## src/rtl/ari_result_queue_if.sv

```systemverilog
// Result type shared by the arithmetic unit and the writeback path, plus the
// bundle between the ALU/writeback side and ari_result_queue.
package ari_pkg;
  parameter int NUM_OF_ARI_ISSUE = 2;

  typedef struct packed {
    logic        valid;
    logic [4:0]  rd;
    logic [31:0] data;
  } vuop_result_t;
endpackage

// Handshake: a wb_out slot transfers on a rising edge when its valid field is 1
// and wb_ready_in is 1; wb_out never depends on wb_ready_in in the same cycle.
// op_in has no ready: lanes are captured whenever their valid field is 1, and
// stall_out is the only back-pressure toward the arithmetic issue stage.
interface ari_result_queue_if
  import ari_pkg::*;
#(
  parameter int DEPTH   = 8,
  parameter int NUM_IN  = NUM_OF_ARI_ISSUE,
  parameter int NUM_OUT = 2
);
  vuop_result_t               op_in [NUM_IN];
  logic                       flush_in;
  vuop_result_t               wb_out [NUM_OUT];
  logic                       wb_ready_in;
  logic                       stall_out;
  logic [$clog2(DEPTH):0]     count_out;
  logic                       overflow_err;

  modport master (
    output op_in, flush_in, wb_ready_in,
    input  wb_out, stall_out, count_out, overflow_err
  );

  modport slave (
    input  op_in, flush_in, wb_ready_in,
    output wb_out, stall_out, count_out, overflow_err
  );
endinterface

```

## src/rtl/ari_result_queue.sv

```systemverilog
// In-order result buffer between the arithmetic unit and register writeback:
// compacts up to NUM_IN results per cycle, drains up to NUM_OUT per cycle.
module ari_result_queue
  import ari_pkg::*;
#(
  parameter int DEPTH   = 8,
  parameter int NUM_IN  = NUM_OF_ARI_ISSUE,
  parameter int NUM_OUT = 2
) (
  input logic               clock,
  input logic               reset,
  ari_result_queue_if.slave bus
);
  localparam int AW = $clog2(DEPTH);
  localparam int CW = AW + 1;
  localparam logic [CW-1:0] DEPTH_C    = CW'(DEPTH);
  localparam logic [CW-1:0] NUM_OUT_C  = CW'(NUM_OUT);
  localparam logic [CW-1:0] STALL_TH_C = CW'(DEPTH - 2 * NUM_IN);

  vuop_result_t    mem [DEPTH];
  logic [AW-1:0]   head, tail;
  logic [CW-1:0]   count;
  logic            stall_q;
  logic            overflow_q;

  logic [CW-1:0]   pops, pushes, free, count_next;
  logic            drop;
  logic [NUM_IN-1:0] wr_en;
  logic [AW-1:0]   wr_addr [NUM_IN];

  // Space freed by this cycle's pop is usable by this cycle's push.
  always_comb begin
    pops   = '0;
    pushes = '0;
    drop   = 1'b0;
    wr_en  = '0;
    for (int i = 0; i < NUM_IN; i++) wr_addr[i] = '0;

    if (bus.wb_ready_in) pops = (count > NUM_OUT_C) ? NUM_OUT_C : count;
    free = DEPTH_C - count + pops;

    for (int i = 0; i < NUM_IN; i++) begin
      if (bus.op_in[i].valid) begin
        if (pushes < free) begin
          wr_en[i]   = 1'b1;
          wr_addr[i] = tail + AW'(pushes);
          pushes     = pushes + 1'b1;
        end else begin
          drop = 1'b1;
        end
      end
    end
    count_next = count - pops + pushes;
  end

  always_ff @(posedge clock or negedge reset) begin
    if (!reset) begin
      head       <= '0;
      tail       <= '0;
      count      <= '0;
      stall_q    <= 1'b0;
      overflow_q <= 1'b0;
    end else if (bus.flush_in) begin
      head    <= '0;
      tail    <= '0;
      count   <= '0;
      stall_q <= 1'b0;
    end else begin
      head    <= head + AW'(pops);
      tail    <= tail + AW'(pushes);
      count   <= count_next;
      stall_q <= (count_next > STALL_TH_C);
      if (drop) overflow_q <= 1'b1;
    end
  end

  // Payload storage needs no reset: stale entries are masked by count.
  always_ff @(posedge clock) begin
    if (!bus.flush_in) begin
      for (int i = 0; i < NUM_IN; i++) begin
        if (wr_en[i]) mem[wr_addr[i]] <= bus.op_in[i];
      end
    end
  end

  always_comb begin
    for (int k = 0; k < NUM_OUT; k++) begin
      bus.wb_out[k] = mem[head + AW'(k)];
      if (CW'(k) >= count) bus.wb_out[k].valid = 1'b0;
    end
  end

  assign bus.stall_out    = stall_q;
  assign bus.count_out    = count;
  assign bus.overflow_err = overflow_q;
endmodule

```

## src/flat_wrapper.sv

```systemverilog
// flat-port wrapper written by rule: the top's interface ports become plain ports
module ari_result_queue_flat import ari_pkg::*;
#(
  parameter int DEPTH   = 8,
  parameter int NUM_IN  = NUM_OF_ARI_ISSUE,
  parameter int NUM_OUT = 2
)
  (clock, reset, bus_op_in, bus_flush_in, bus_wb_ready_in, bus_wb_out, bus_stall_out, bus_count_out, bus_overflow_err);
  ari_result_queue_if #(.DEPTH(DEPTH), .NUM_IN(NUM_IN), .NUM_OUT(NUM_OUT)) bus_i ();
  input logic clock;
  input logic reset;
  input wire logic [$bits(bus_i.op_in)-1:0] bus_op_in;
  input wire logic [$bits(bus_i.flush_in)-1:0] bus_flush_in;
  input wire logic [$bits(bus_i.wb_ready_in)-1:0] bus_wb_ready_in;
  output wire logic [$bits(bus_i.wb_out)-1:0] bus_wb_out;
  output wire logic [$bits(bus_i.stall_out)-1:0] bus_stall_out;
  output wire logic [$bits(bus_i.count_out)-1:0] bus_count_out;
  output wire logic [$bits(bus_i.overflow_err)-1:0] bus_overflow_err;
  assign bus_i.op_in = {>>{bus_op_in}};
  assign bus_i.flush_in = bus_flush_in;
  assign bus_i.wb_ready_in = bus_wb_ready_in;
  assign bus_wb_out = {>>{bus_i.wb_out}};
  assign bus_stall_out = bus_i.stall_out;
  assign bus_count_out = bus_i.count_out;
  assign bus_overflow_err = bus_i.overflow_err;
  ari_result_queue #(.DEPTH(DEPTH), .NUM_IN(NUM_IN), .NUM_OUT(NUM_OUT)) u_core (.clock(clock), .reset(reset), .bus(bus_i));
endmodule
```

## config.mk

```make
export PLATFORM = asap7
export DESIGN_NAME = ari_result_queue_flat
export DESIGN_NICKNAME = d
export VERILOG_FILES = /design/src/rtl/ari_result_queue_if.sv /design/src/rtl/ari_result_queue.sv /design/src/flat_wrapper.sv
export SDC_FILE = /design/constraint.sdc
export NUM_CORES = 1
export LEC_CHECK = 0
export BUFFER_PORTS_ARGS = -buffer_cell BUFx4_ASAP7_75t_R
export CAP_MARGIN = 20
export CELL_PAD_IN_SITES_DETAIL_PLACEMENT = 0
export CELL_PAD_IN_SITES_GLOBAL_PLACEMENT = 1
export CORE_AREA = 3 3 27.2 27.4
export CORNER = WC
export CTS_CLUSTER_SIZE = 10
export DETAILED_ROUTE_END_ITERATION = 8
export DIE_AREA = 0 0 30.2 30.4
export HOLD_SLACK_MARGIN = 6.0
export PLACE_DENSITY = 0.82
export SLEW_MARGIN = 10
export SYNTH_ARGS = -nofsm -noshare
export SYNTH_HDL_FRONTEND = slang
export SYNTH_SLANG_ARGS = --single-unit
```

## constraint.sdc

```tcl
# times in ps, capacitances in fF
create_clock -name clock -period 2240 [get_ports clock]
set_clock_uncertainty 5 [all_clocks]
set_input_delay 112 -clock clock [delete_from_list [all_inputs] [get_ports clock]]
set_output_delay 112 -clock clock [all_outputs]
set_load 10 [all_outputs]
```

==> metrics.csv, run 1 <==
metric;value;unit
route.detailed.wl_per_inst;3.297;um
clk_pin_slew;16;ps
ys_top_cells_by_count;DFFHQNx1_ASAP7_75t_R (304), AO221x1_ASAP7_75t_R (297), OA21x2_ASAP7_75t_R (238), INVx1_ASAP7_75t_R (231), BUFx2_ASAP7_75t_R (212);
wl_m2;2949;um
setup.worst_path.start_class;register;
run_status;finished with violations;
min_period_over_period;45.72;%
synthCells;2385;
power.combinational.fraction;57.3;%
post-synth-top-count-cell;DFFHQNx1_ASAP7_75t_R;
worst_max_slew_margin_expressed_relative_to_the_limit;-4.396;%
cts.sinks;316;
worst-slew-pin-transition;334.1;ps
via_count;24050;
total_core_area;580.0;um2
critical_path_arrival;907;ps
sw_pwr;393.6;uW
timing_max_transition_violations_final;31;
timing.rr.start;u_core.bus.count_out[1];
detail_route.drc_violations;0;
share_of_post_route_cells_with_drive_strength_above_1;35.13;%
clock_tree.htree_level_count;2;
synthArstFlopShare;3.797;%
path_buf_inv;4;
floorplan.io_pins;162;
worstPathMaxFanout;86;
hpwlAfterDp;5261;um
max-clock-path-buffers;3;
dominantRegCellSynth;DFFHQNx1_ASAP7_75t_R;
timing.critical_path.cells;BUFx5 -> INVx4 -> BUFx2 -> OA211x2 -> OR3x1 -> OA21x2 -> BUFx4;
maximum_number_of_pins_on_one_net_before_global_route_repair;87;
fill_cells;3034;
vias_per_cell;9.268;
synth_top_cell_by_area;DFFHQNx1_ASAP7_75t_R;
power.static_leakage;3637;nW
class_of_the_most_critical_hold_timing_path;input pin to register;
critPathRequiredTime;2123;ps
die_area;918.1;um2
cts-buffers-inserted;37;
worstHoldEndpoint;u_core.bus.count_out[2];
die_width;30.20;um
timing.final.setup_violations;0;
netlist-cell-type-count;37;
ys.warnings.count;1;
setup.worst_path.end_class;output pin;
buffer_ports.inserted;161;
max_freq;0.9765;GHz
synthesis.area;290.4;um2
initialDrtViolationCount;1177;
setup.reg_to_reg.worst_slack;1267;ps
final.setup.tns;0;ps
drv.max_cap_violation_count;0;
gpl.final_weighted_congestion;0.5821;
route.m3.wl;4052;um
floorplan.rows;89;
areaGrowthSynthToFinish;7.074;%
critical_path.max_stage_delay;155;ps
route.m4.wl;1303;um
hold_startpoint;bus_flush_in;
yosys-top-cells-area;DFFHQNx1_ASAP7_75t_R (31%), AO221x1_ASAP7_75t_R (15%), OA21x2_ASAP7_75t_R (8.4%), OA211x2_ASAP7_75t_R (6.6%), NAND2x1_ASAP7_75t_R (5.9%);
die_h;30.40;um
fin_nets;2494;
postRouteWirelength;8555;um
grt_setup_unrepaired;no;
hold_path_depth;3;
globalRoute.totalOverflow;0;
synth_top_area_share;30.53;%
tritoncts_clock_tree;done;
timing_hold_violations_final;0;
path_class;register to output pin;
critPathTopFamily;buffers and inverters;
mean_syn_cell_area;0.1218;um2
clock_power_share;14.4;%
violations;max-slew violations;
cts_resized;0;
swShare;39.41;%
grt_pass1_wl;12390;um
crit-reg2reg-capture;u_core.mem[6][10];
timing.reg2reg.worst_path_depth;8;
peakVddDrop;0.0009535;V
grt_pass1_vias;20830;
drt_first_pass_iters;5;
floorplan.initialDensity;50.07;%
slowest_stage;INVx4_ASAP7_75t_R;
power_per_standard_cell_area;3212;nW/um2
clock-root-buffer;BUFx8_ASAP7_75t_R;
synth.ff_latch_count;316;
crit_path_time_final;1024;ps
share_of_the_yosys_chip_area_belonging_to_registers;32.09;%
n_antenna_cell;0;
clk-insertion-delay-late;131;ps
grt_use_total;10.65;%
hold_ws;33.30;ps
cell_internal_power;601.4;uW
reg_power_share;28.3;%
route.antenna.remaining_nets;0;
## worst max-delay path by stage
stage	cells after the start	endpoint	start
final	7	bus_wb_out[51]	u_core.head[1]
after CTS	7	bus_wb_out[51]	u_core.head[1]
after detailed placement	8	u_core.mem[0][15]	bus_wb_ready_in
after floorplan	12	u_core.bus.stall_out	u_core.bus.count_out[1]
after global placement	8	u_core.mem[0][4]	bus_wb_ready_in
after global routing	7	bus_wb_out[51]	u_core.head[1]
## timing repair
action / 4_1_cts / 5_1_grt
setup buffers: 0 / 0
hold endpoints to repair: 12 / 1
setup endpoints to repair: 0 / 0
hold buffers: 2 / 1
## layout make-up
cell class / instances / area (um2) / share of cell area, %
clock buffers: 43 / 12.07 / 3.882
clock inverters: 2 / 0.2187 / 0.07033
inverters: 234 / 10.42 / 3.353
multi-input cells: 1601 / 168.5 / 54.19
flip-flops and latches: 316 / 93.20 / 29.97
well taps: 178 / 5.190 / 1.669
tie cells: 12 / 0.5249 / 0.1688
repair buffers: 209 / 20.81 / 6.691
## registers in the layout, indices dropped and copies added, names as in the netlist
register,flops
u_core.tail,3
u_core.mem,304
u_core.bus.overflow_err,1
u_core.bus.count_out,4
u_core.bus.stall_out,1
u_core.head,3
## power groups by stage
stage	clock, mW	combinational, mW	sequential, mW
2_1_floorplan	0	0.477	0.280
3_5_place_dp	0	0.571	0.285
5_1_grt	0.148	0.595	0.286
3_3_place_gp	0	0.567	0.285
6_report	0.144	0.572	0.283
4_1_cts	0.144	0.573	0.282
## layout by cell type (no fill, tap or decap), types with 19 or more instances in the layout
| master | count |
|---|---|
| AND2x2_ASAP7_75t_R | 154 |
| AND3x1_ASAP7_75t_R | 84 |
| AO21x1_ASAP7_75t_R | 166 |
| AO221x1_ASAP7_75t_R | 297 |
| BUFx16f_ASAP7_75t_R | 34 |
| BUFx2_ASAP7_75t_R | 34 |
| BUFx4_ASAP7_75t_R | 161 |
| DFFHQNx1_ASAP7_75t_R | 304 |
| INVx1_ASAP7_75t_R | 228 |
| NAND2x1_ASAP7_75t_R | 197 |
| NOR2x1_ASAP7_75t_R | 191 |
| OA211x2_ASAP7_75t_R | 165 |
| OA21x2_ASAP7_75t_R | 238 |
| OR2x2_ASAP7_75t_R | 19 |
| OR3x1_ASAP7_75t_R | 32 |
## logic make-up after synthesis
| family | share of synthesized area (%) |
|---|---|
| xor gates and xnor gates | 0.3966 |
| adders and majority gates | 0.2109 |
| and+or+nand+nor | 21.42 |
| buffers and inverters | 9.865 |
| DFF | 32.09 |
| AOI/OAI and AO/OA | 36.00 |
| other | 0.01506 |
## metrics by stage
step	instances	cell area (um2)	total power [mW]	utilization, %	setup slack [ps]
floorplan	2396	290.9	0.7569	-	1436
global placement	2546	298.0	0.8528	51.38	1284
detailed placement	2546	298.0	0.8560	51.38	1283
CTS	2593	310.4	0.9991	53.52	1255
global route	2595	310.9	1.030	53.61	1204
finish	2595	310.9	0.9986	53.61	1216
## tightest hold or removal path, stage by stage
cell and delay, ps:
BUFx2_ASAP7_75t_R 19, BUFx4_ASAP7_75t_R 36, NOR2x1_ASAP7_75t_R 21
## per-layer routing
metal / part of all wire, % / GRT usage, % / vias up
M4: 15 / 3.270 / 232
M1: - / - / 8543
M3: 47 / 21.49 / 2274
M5: 2.9 / 1.934 / 0
M2: 34 / 24.85 / 13000
M6: 0 / 0 / 0
M7: 0 / 0 / -
Power figures use the tool's default switching activity.
==> run 2: changes to the inputs <==
--- a/config.mk
+++ b/config.mk
@@ -5,17 +5,18 @@
 export SDC_FILE = /design/constraint.sdc
 export NUM_CORES = 1
 export LEC_CHECK = 0
+export ABC_AREA = 1
 export BUFFER_PORTS_ARGS = -buffer_cell BUFx4_ASAP7_75t_R
 export CAP_MARGIN = 20
 export CELL_PAD_IN_SITES_DETAIL_PLACEMENT = 0
 export CELL_PAD_IN_SITES_GLOBAL_PLACEMENT = 1
-export CORE_AREA = 3 3 27.2 27.4
+export CORE_AREA = 3 3 31.7 31.9
 export CORNER = WC
 export CTS_CLUSTER_SIZE = 10
 export DETAILED_ROUTE_END_ITERATION = 8
-export DIE_AREA = 0 0 30.2 30.4
+export DIE_AREA = 0 0 34.7 34.9
 export HOLD_SLACK_MARGIN = 6.0
-export PLACE_DENSITY = 0.82
+export PLACE_DENSITY = 0.77
 export SLEW_MARGIN = 10
 export SYNTH_ARGS = -nofsm -noshare
 export SYNTH_HDL_FRONTEND = slang
==> constraint.sdc (replaced) <==
# times in ps, capacitances in fF
create_clock -name clock -period 859 [get_ports clock]
set_clock_uncertainty 5 [all_clocks]
set_input_delay 42.95 -clock clock [delete_from_list [all_inputs] [get_ports clock]]
set_output_delay 42.95 -clock clock [all_outputs]
set_load 10 [all_outputs]
==> run 2 against run 1 <==
Against the previous run: the run now ends clean; total power grew to 2.8 times the previous value; combinational power grew to 3.0 times the previous value; worst setup slack lost 1200 ps; register-to-register slack lost 1200 ps; sequential power grew to 2.6 times the previous value; area after synthesis grew 23%.
==> metrics.csv, run 2 <==
metric;value;unit;change
cts_resized;0;;unchanged
dp.cells;3317;;+30%
route.detailed.wl_per_inst;2.989;um;-9.3%
yosys-top-cells-area;DFFHQNx1_ASAP7_75t_R (25%), NAND2x1_ASAP7_75t_R (16%), OAI21x1_ASAP7_75t_R (10%), AO21x1_ASAP7_75t_R (9.3%), AND2x2_ASAP7_75t_R (5.6%);;
grt_util_m4;2.628;%;-0.64 points
die_width;34.70;um;+15%
critical_path_arrival;921;ps;+14 ps
via_count;28320;;+18%
buffer_ports.inserted;161;;unchanged
worstPathMaxFanout;13;;-85%
clk_pin_slew;16;ps;about the same
ys_top_cells_by_count;NAND2x1_ASAP7_75t_R (647), AO21x1_ASAP7_75t_R (381), OAI21x1_ASAP7_75t_R (306), DFFHQNx1_ASAP7_75t_R (304), INVx1_ASAP7_75t_R (295);;
timing.critical_path.cells;NAND2x2 -> NOR2x2 -> AOI21x1 -> NOR2x2 -> AOI21x1 -> XOR2x2 -> OR3x1 -> INVx8 -> AND2x2 -> BUFx3 -> AOI21x1 -> BUFx2 -> NAND2x1 -> BUFx2;;
die_h;34.90;um;+15%
critical_path.max_stage_delay;128;ps;-27 ps
finalNonFillerCells;3560;;+37%
layout_common_cells;NAND2x1_ASAP7_75t_R (647), AO21x1_ASAP7_75t_R (380), OAI21x1_ASAP7_75t_R (306), DFFHQNx1_ASAP7_75t_R (304), INVx1_ASAP7_75t_R (291);;
areaGrowthSynthToFinish;8.258;%;
fill_cells;4308;;+42%
tritoncts_clock_tree;done;;
path_class;register to register;;
clk-insertion-delay-late;134;ps;+3 ps
grt_pass1_vias;25500;;+22%
grt_pass1_wl;15400;um;+24%
share_of_post_route_cells_with_drive_strength_above_1;28.66;%;-6.5 points
grt_use_total;10.23;%;-0.42 points
grt-busiest-layer;M2;;
synthesis.area;358.2;um2;+23%
post-synth-top-count-cell;NAND2x1_ASAP7_75t_R;;
grt_setup_unrepaired;no;;
route.antenna.remaining_nets;0;;unchanged
critPathRequiredTime;963;ps;-1160 ps
run_status;finished, final reports clean;;
total_core_area;820.7;um2;+41%
critPathTopFamily;simple AND/OR/NAND/NOR gates;;
cts-buffers-inserted;37;;unchanged
netlist-cell-type-count;34;;-8.1%
mostFrequentLayoutCell;NAND2x1_ASAP7_75t_R;;
fin_nets;3373;;+35%
setup.worst_path.start_class;register;;
max_freq;1.223;GHz;
mean_syn_cell_area;0.1154;um2;-5.2%
detail_route.drc_violations;0;;unchanged
floorplan.initialDensity;43.65;%;-6.4 points
timing_max_transition_violations_final;0;;-100%
multi_input_comb_area;221.6;um2;+31%
postRouteWirelength;10640;um;+24%
timing_hold_violations_final;0;;unchanged
drv.max_cap_violation_count;0;;unchanged
maximum_number_of_pins_on_one_net_before_global_route_repair;88;;+1.1%
path_buf_inv;4;;unchanged
power_per_standard_cell_area;7295;nW/um2;+130%
slowest_stage;DFFASRHQNx1_ASAP7_75t_R;;
ys.warnings.count;1;;unchanged
worst-slew-pin-transition;275.4;ps;-58.66 ps
synthCells;3105;;+30%
critical_path.most_common_cell;AOI21x1_ASAP7_75t_R;;
synthArstFlopShare;3.797;%;unchanged
vias_per_cell;7.954;;-14%
dominantRegCellSynth;DFFHQNx1_ASAP7_75t_R;;
clock_tree.htree_level_count;2;;unchanged
hpwlAfterDp;6717;um;+28%
globalRoute.totalOverflow;0;;unchanged
min_period_over_period;95.17;%;
crit_path_time_final;817.5;ps;
cts.sinks;316;;unchanged
hold_startpoint;bus_flush_in;;
synth_top_area_share;24.75;%;-5.8 points
drt_first_pass_iters;4;;-1
floorplan.io_pins;162;;unchanged
max-clock-path-buffers;3;;unchanged
power.static_leakage;4862;nW;+34%
synth_top_cell_by_area;DFFHQNx1_ASAP7_75t_R;;
n_antenna_cell;0;;unchanged
area.sequential;93.20;um2;unchanged
grt_use_m3;21.69;%;+0.19 points
setup.worst_path.end_class;register;;
largest_register_ffs;304;;unchanged
worst_max_slew_margin_expressed_relative_to_the_limit;13.93;%;+18 points
class_of_the_most_critical_hold_timing_path;input pin to register;;
floorplan.rows;106;;+19%
synth.ff_latch_count;316;;unchanged
global_route.usage.m2;23.06;%;-1.8 points
final.setup.tns;0;ps;unchanged
share_of_the_yosys_chip_area_belonging_to_registers;26.02;%;-6.1 points
gpl.final_weighted_congestion;0.5800;;-0.36%
peakVddDrop;0.003012;V;+220%
timing.rr.start;u_core.bus.count_out[2];;
die_area;1211;um2;+32%
worst_setup_path_startpoint;u_core.bus.count_out[2];;
timing.final.setup_violations;0;;unchanged
clock-root-buffer;BUFx8_ASAP7_75t_R;;
initialDrtViolationCount;485;;-59%
run 2: final cells by class:
class	instances	share of cell area, %
multi-input cells	2176	57.13
flip-flops and latches	316	24.03
repair buffers	446	10.05
inverters	301	3.496
clock buffers	39	2.910
well taps	266	2.000
clock inverters	4	0.2519
tie cells	12	0.1353
run 2: where the power goes:
group / total, mW / internal [mW] / switching (mW)
Sequential: 0.728 / 0.646 / 0.0817
Clock: 0.370 / 0.220 / 0.150
Combinational: 1.73 / 0.680 / 1.05
run 2: path summary, 6_finish.rpt:
check                                        to  slack [ps]  cells past startpoint
min                              u_core.head[2]          11                      5
min in group asynchronous  u_core.bus.stall_out          32                      6
min reg2reg                   u_core.mem[4][37]          71                      1
max reg2reg                   u_core.mem[2][14]          41                     14
max in group asynchronous        u_core.head[2]         780                      6
max                           u_core.mem[2][14]          41                     14
run 2: per-stage QoR:
| stage | utilization, % | total power [mW] | hold slack [ps] | setup WS, ps | cell area (um2) |
|---|---|---|---|---|---|
| after floorplan | - | 2.156 | 9.702 | 84.05 | 358.7 |
| after global placement | 43.99 | 2.417 | 48.44 | 70.83 | 361.0 |
| after detailed placement | 43.99 | 2.431 | 48.55 | 58.61 | 361.0 |
| after CTS | 47.26 | 2.832 | 6.065 | 46.34 | 387.8 |
| after global routing | 47.26 | 2.918 | 6.395 | 16.45 | 387.8 |
| final | 47.26 | 2.829 | 10.98 | 41.46 | 387.8 |
run 2: timing repair:
action                                  CTS  global route
endpoints found under the setup margin    1             0
endpoints found under the hold margin   318             0
setup buffers                             1             0
hold buffers                            199             0
run 2: worst register-to-register path, stage by stage, from the launching register on:
cell                     delay (ps)
DFFASRHQNx1_ASAP7_75t_R         128
NAND2x2_ASAP7_75t_R              52
NOR2x2_ASAP7_75t_R               30
AOI21x1_ASAP7_75t_R              44
NOR2x2_ASAP7_75t_R               35
AOI21x1_ASAP7_75t_R              55
XOR2x2_ASAP7_75t_R               58
OR3x1_ASAP7_75t_R                83
INVx8_ASAP7_75t_R                43
AND2x2_ASAP7_75t_R               83
BUFx3_ASAP7_75t_R                73
AOI21x1_ASAP7_75t_R              28
BUFx2_ASAP7_75t_R                33
NAND2x1_ASAP7_75t_R              15
BUFx2_ASAP7_75t_R                30
run 2: cells by family (layout without fill, tap and decap cells):
| family | count (synthesis) | after routing | synth area share [%] |
|---|---|---|---|
| other | 1 | 12 | 0.01221 |
| flip-flops | 316 | 316 | 26.02 |
| AND/OR/NAND/NOR | 1169 | 1169 | 31.74 |
| buffers and inverters | 612 | 790 | 12.13 |
| adder cells (fa/ha/maj) | 4 | 4 | 0.2076 |
| XOR/XNOR | 6 | 6 | 0.2686 |
| AO/OA/AOI/OAI | 997 | 997 | 29.63 |
run 2: metal layers:
layer  wire, um  vias up
M7            0        -
M2         3800    15770
M6            0        0
M3         5293     2020
M1            -    10300
M5          275        2
M4         1272      223
==> run 3: changes to the inputs <==
--- a/config.mk
+++ b/config.mk
@@ -16,7 +16,7 @@
 export DETAILED_ROUTE_END_ITERATION = 8
 export DIE_AREA = 0 0 34.7 34.9
 export HOLD_SLACK_MARGIN = 6.0
-export PLACE_DENSITY = 0.77
+export PLACE_DENSITY_LB_ADDON = 0.1
 export SLEW_MARGIN = 10
 export SYNTH_ARGS = -nofsm -noshare
 export SYNTH_HDL_FRONTEND = slang
==> run 3 against run 2 <==
Against the previous run: critical path depth down 5; first-iteration DRC count down 18%; worst setup slack worse by 12 ps; sequential cell count unchanged; final cell count up 0.17%; cell area up 0.59%; largest cell class unchanged.
==> metrics.csv, run 3 (synthesized netlist as in run 2, its figures left out) <==
metric;value;unit;change
largest_register_ffs;304;;unchanged
sw_pwr;1.271;mW;-0.57%
min_period_over_period;96.63;%;+1.5 points
class_of_the_most_critical_hold_timing_path;input pin to register;;
clock_tree.htree_level_count;2;;unchanged
drv.max_cap_violation_count;0;;unchanged
hold_ws;13.55;ps;+2.574 ps
timing.reg2reg.worst_path_depth;14;;unchanged
worstPathMaxFanout;59;;+46
gpl.final_weighted_congestion;0.5645;;-2.7%
reg_power_share;25.6;%;about the same
path_class;register to output pin;;
die_area;1211;um2;unchanged
die_width;34.70;um;unchanged
critical_path.most_common_cell;AO21x1_ASAP7_75t_R;;
n_antenna_cell;0;;unchanged
areaGrowthSynthToFinish;8.893;%;
placed_area;361.9;um2;+0.26%
vias_per_cell;7.840;;-1.4%
critPathTopFamily;buffers and inverters;;
hold_path_depth;6;;+1
clock-root-buffer;BUFx8_ASAP7_75t_R;;
max_freq;1.205;GHz;-1.5%
share_of_post_route_cells_with_drive_strength_above_1;28.82;%;+0.16 points
mostFrequentLayoutCell;NAND2x1_ASAP7_75t_R;;
clk_pin_slew;17;ps;about the same
hpwlAfterDp;6991;um;+4.1%
floorplan.io_pins;162;;unchanged
grt_setup_unrepaired;no;;
grt_use_m3;21.36;%;-0.33 points
die_h;34.90;um;unchanged
cts.sinks;316;;unchanged
route.antenna.remaining_nets;0;;unchanged
clock_power_share;13.3;%;+0.2 points
final.setup.tns;0;ps;unchanged
route.m3.wl;5262;um;-0.59%
detail_route.drc_violations;0;;unchanged
critical_path.max_stage_delay;139;ps;+11 ps
total_core_area;820.7;um2;unchanged
slowest_stage;DFFASRHQNx1_ASAP7_75t_R;;
worst_max_slew_margin_expressed_relative_to_the_limit;16.70;%;+2.8 points
floorplan.initialDensity;43.65;%;unchanged
timing.final.setup_violations;0;;unchanged
peakVddDrop;0.001829;V;-39%
grt_pass1_vias;24870;;-2.5%
via_count;27960;;-1.3%
postRouteWirelength;10930;um;+2.7%
power.static_leakage;4964;nW;+2.1%
fill_cells;4422;;+2.6%
fin_nets;3379;;+0.18%
globalRoute.totalOverflow;0;;unchanged
layout_common_cells;NAND2x1_ASAP7_75t_R (647), AO21x1_ASAP7_75t_R (380), OAI21x1_ASAP7_75t_R (306), DFFHQNx1_ASAP7_75t_R (304), INVx1_ASAP7_75t_R (291);;
grt_pass1_wl;15660;um;+1.7%
critical_path_arrival;782;ps;-139 ps
wl_m2;4373;um;+15%
setup.worst_path.start_class;register;;
initialDrtViolationCount;396;;-18%
number_of_logic_stages_on_the_critical_path_including_buffering;9;;-5
max-clock-path-buffers;3;;unchanged
route.m4.wl;995;um;-22%
path_buf_inv;3;;-1
power.combinational.fraction;61.1;%;about the same
crit_path_time_final;830.0;ps;+12.50 ps
report.power.total;2.841;mW;+0.43%
area.sequential;93.20;um2;unchanged
grt_use_total;10.52;%;+0.29 points
run_status;finished, final reports clean;;
timing_max_transition_violations_final;0;;unchanged
buffer_ports.inserted;161;;unchanged
timing.critical_path.cells;BUFx6f -> BUFx6f -> NOR2x1 -> AO21x1 -> AND2x2 -> AO21x1 -> AND2x2 -> AO21x1 -> BUFx4;;
floorplan.rows;106;;unchanged
critPathRequiredTime;811;ps;-152 ps
global_route.usage.m2;24.88;%;+1.8 points
tritoncts_clock_tree;done;;
grt-busiest-layer;M2;;
setup.worst_path.end_class;output pin;;
route.detailed.wl_per_inst;3.064;um;+2.5%
power_per_standard_cell_area;7284;nW/um2;-0.16%
grt_util_m4;2.622;%;-0.0063 points
drt_first_pass_iters;5;;+1
swShare;44.73;%;-0.45 points
cell_internal_power;1.565;mW;+1.3%
postLayoutCellArea;390.1;um2;+0.59%
timing_hold_violations_final;0;;unchanged
worst-slew-pin-transition;266.6;ps;-8.847 ps
multi_input_comb_area;221.6;um2;about the same
cts-buffers-inserted;37;;unchanged
dp.cells;3322;;+0.15%
finalNonFillerCells;3566;;+0.17%
maximum_number_of_pins_on_one_net_before_global_route_repair;88;;unchanged
clk-insertion-delay-late;132;ps;-3 ps
[run 3: cell count changes in the layout (fill, tap and decap cells not counted), moves of 2 or more]
cell,change
BUFx5_ASAP7_75t_R,-6
BUFx16f_ASAP7_75t_R,+5
BUFx2_ASAP7_75t_R,-10
BUFx3_ASAP7_75t_R,+4
CKINVDCx11_ASAP7_75t_R,-2
BUFx6f_ASAP7_75t_R,+11
[run 3: power groups by stage]
stage | registers (mW) | logic, mW | clock network, mW
final | 0.727 | 1.74 | 0.377
after global routing | 0.736 | 1.81 | 0.392
after CTS | 0.728 | 1.73 | 0.379
after detailed placement | 0.737 | 1.70 | 0
after global placement | 0.737 | 1.70 | 0
after floorplan | 0.728 | 1.43 | 0
[run 3: through the flow]
step / setup WS [ps] / util (%)
global placement: 70.09 / 44.10
floorplan: 84.05 / -
finish: 28.96 / 47.53
CTS: 8.827 / 47.31
global route: 5.981 / 47.53
detailed placement: 61.05 / 44.10
[run 3: final timing paths]
check	from	end	slack, ps
setup / recovery	u_core.head[1]	bus_wb_out[31]	29
hold / removal	bus_op_in[7]	u_core.mem[5][7]	14
setup reg to reg	u_core.bus.count_out[2]	u_core.mem[2][18]	35
hold reg to reg	u_core.mem[4][37]	u_core.mem[4][37]	70
max in group asynchronous	reset	u_core.tail[1]	779
min in group asynchronous	reset	u_core.bus.count_out[3]	35
[run 3: worst reg2reg max path: stages (launching register included)]
cell	delay, ps
DFFASRHQNx1_ASAP7_75t_R	127
NAND2x2_ASAP7_75t_R	53
NOR2x2_ASAP7_75t_R	30
AOI21x1_ASAP7_75t_R	44
NOR2x2_ASAP7_75t_R	35
AOI21x1_ASAP7_75t_R	55
XOR2x2_ASAP7_75t_R	59
OR3x2_ASAP7_75t_R	86
INVx8_ASAP7_75t_R	49
AND2x2_ASAP7_75t_R	48
BUFx5_ASAP7_75t_R	75
AOI21x1_ASAP7_75t_R	51
BUFx2_ASAP7_75t_R	37
NAND2x1_ASAP7_75t_R	14
BUFx2_ASAP7_75t_R	29
[run 3: routing by layer]
layer | vias to the layer above | part of all wire, %
M7 | - | 0.055
M1 | 10310 | -
M5 | 2 | 2.6
M4 | 211 | 9.1
M6 | 2 | 0
M3 | 1576 | 48
M2 | 15850 | 40
[run 3: area by class of cell]
cell class                 count  area share, %
tap                          266          1.988
clock inverter                 2        0.05606
timing repair inverter         1        0.02243
multi-input combinational   2176          56.80
clock buffer                  41          3.057
tie                           12         0.1346
inverter                     301          3.476
timing repair buffer         451          10.57
sequential                   316          23.89
[run 3: what timing repair did]
action                     CTS  global route
setup buffers                0             0
gates resized for setup      1             3
cloned                       0             1
hold endpoints to repair   318             0
hold buffers               196             0
setup endpoints to repair    2            16
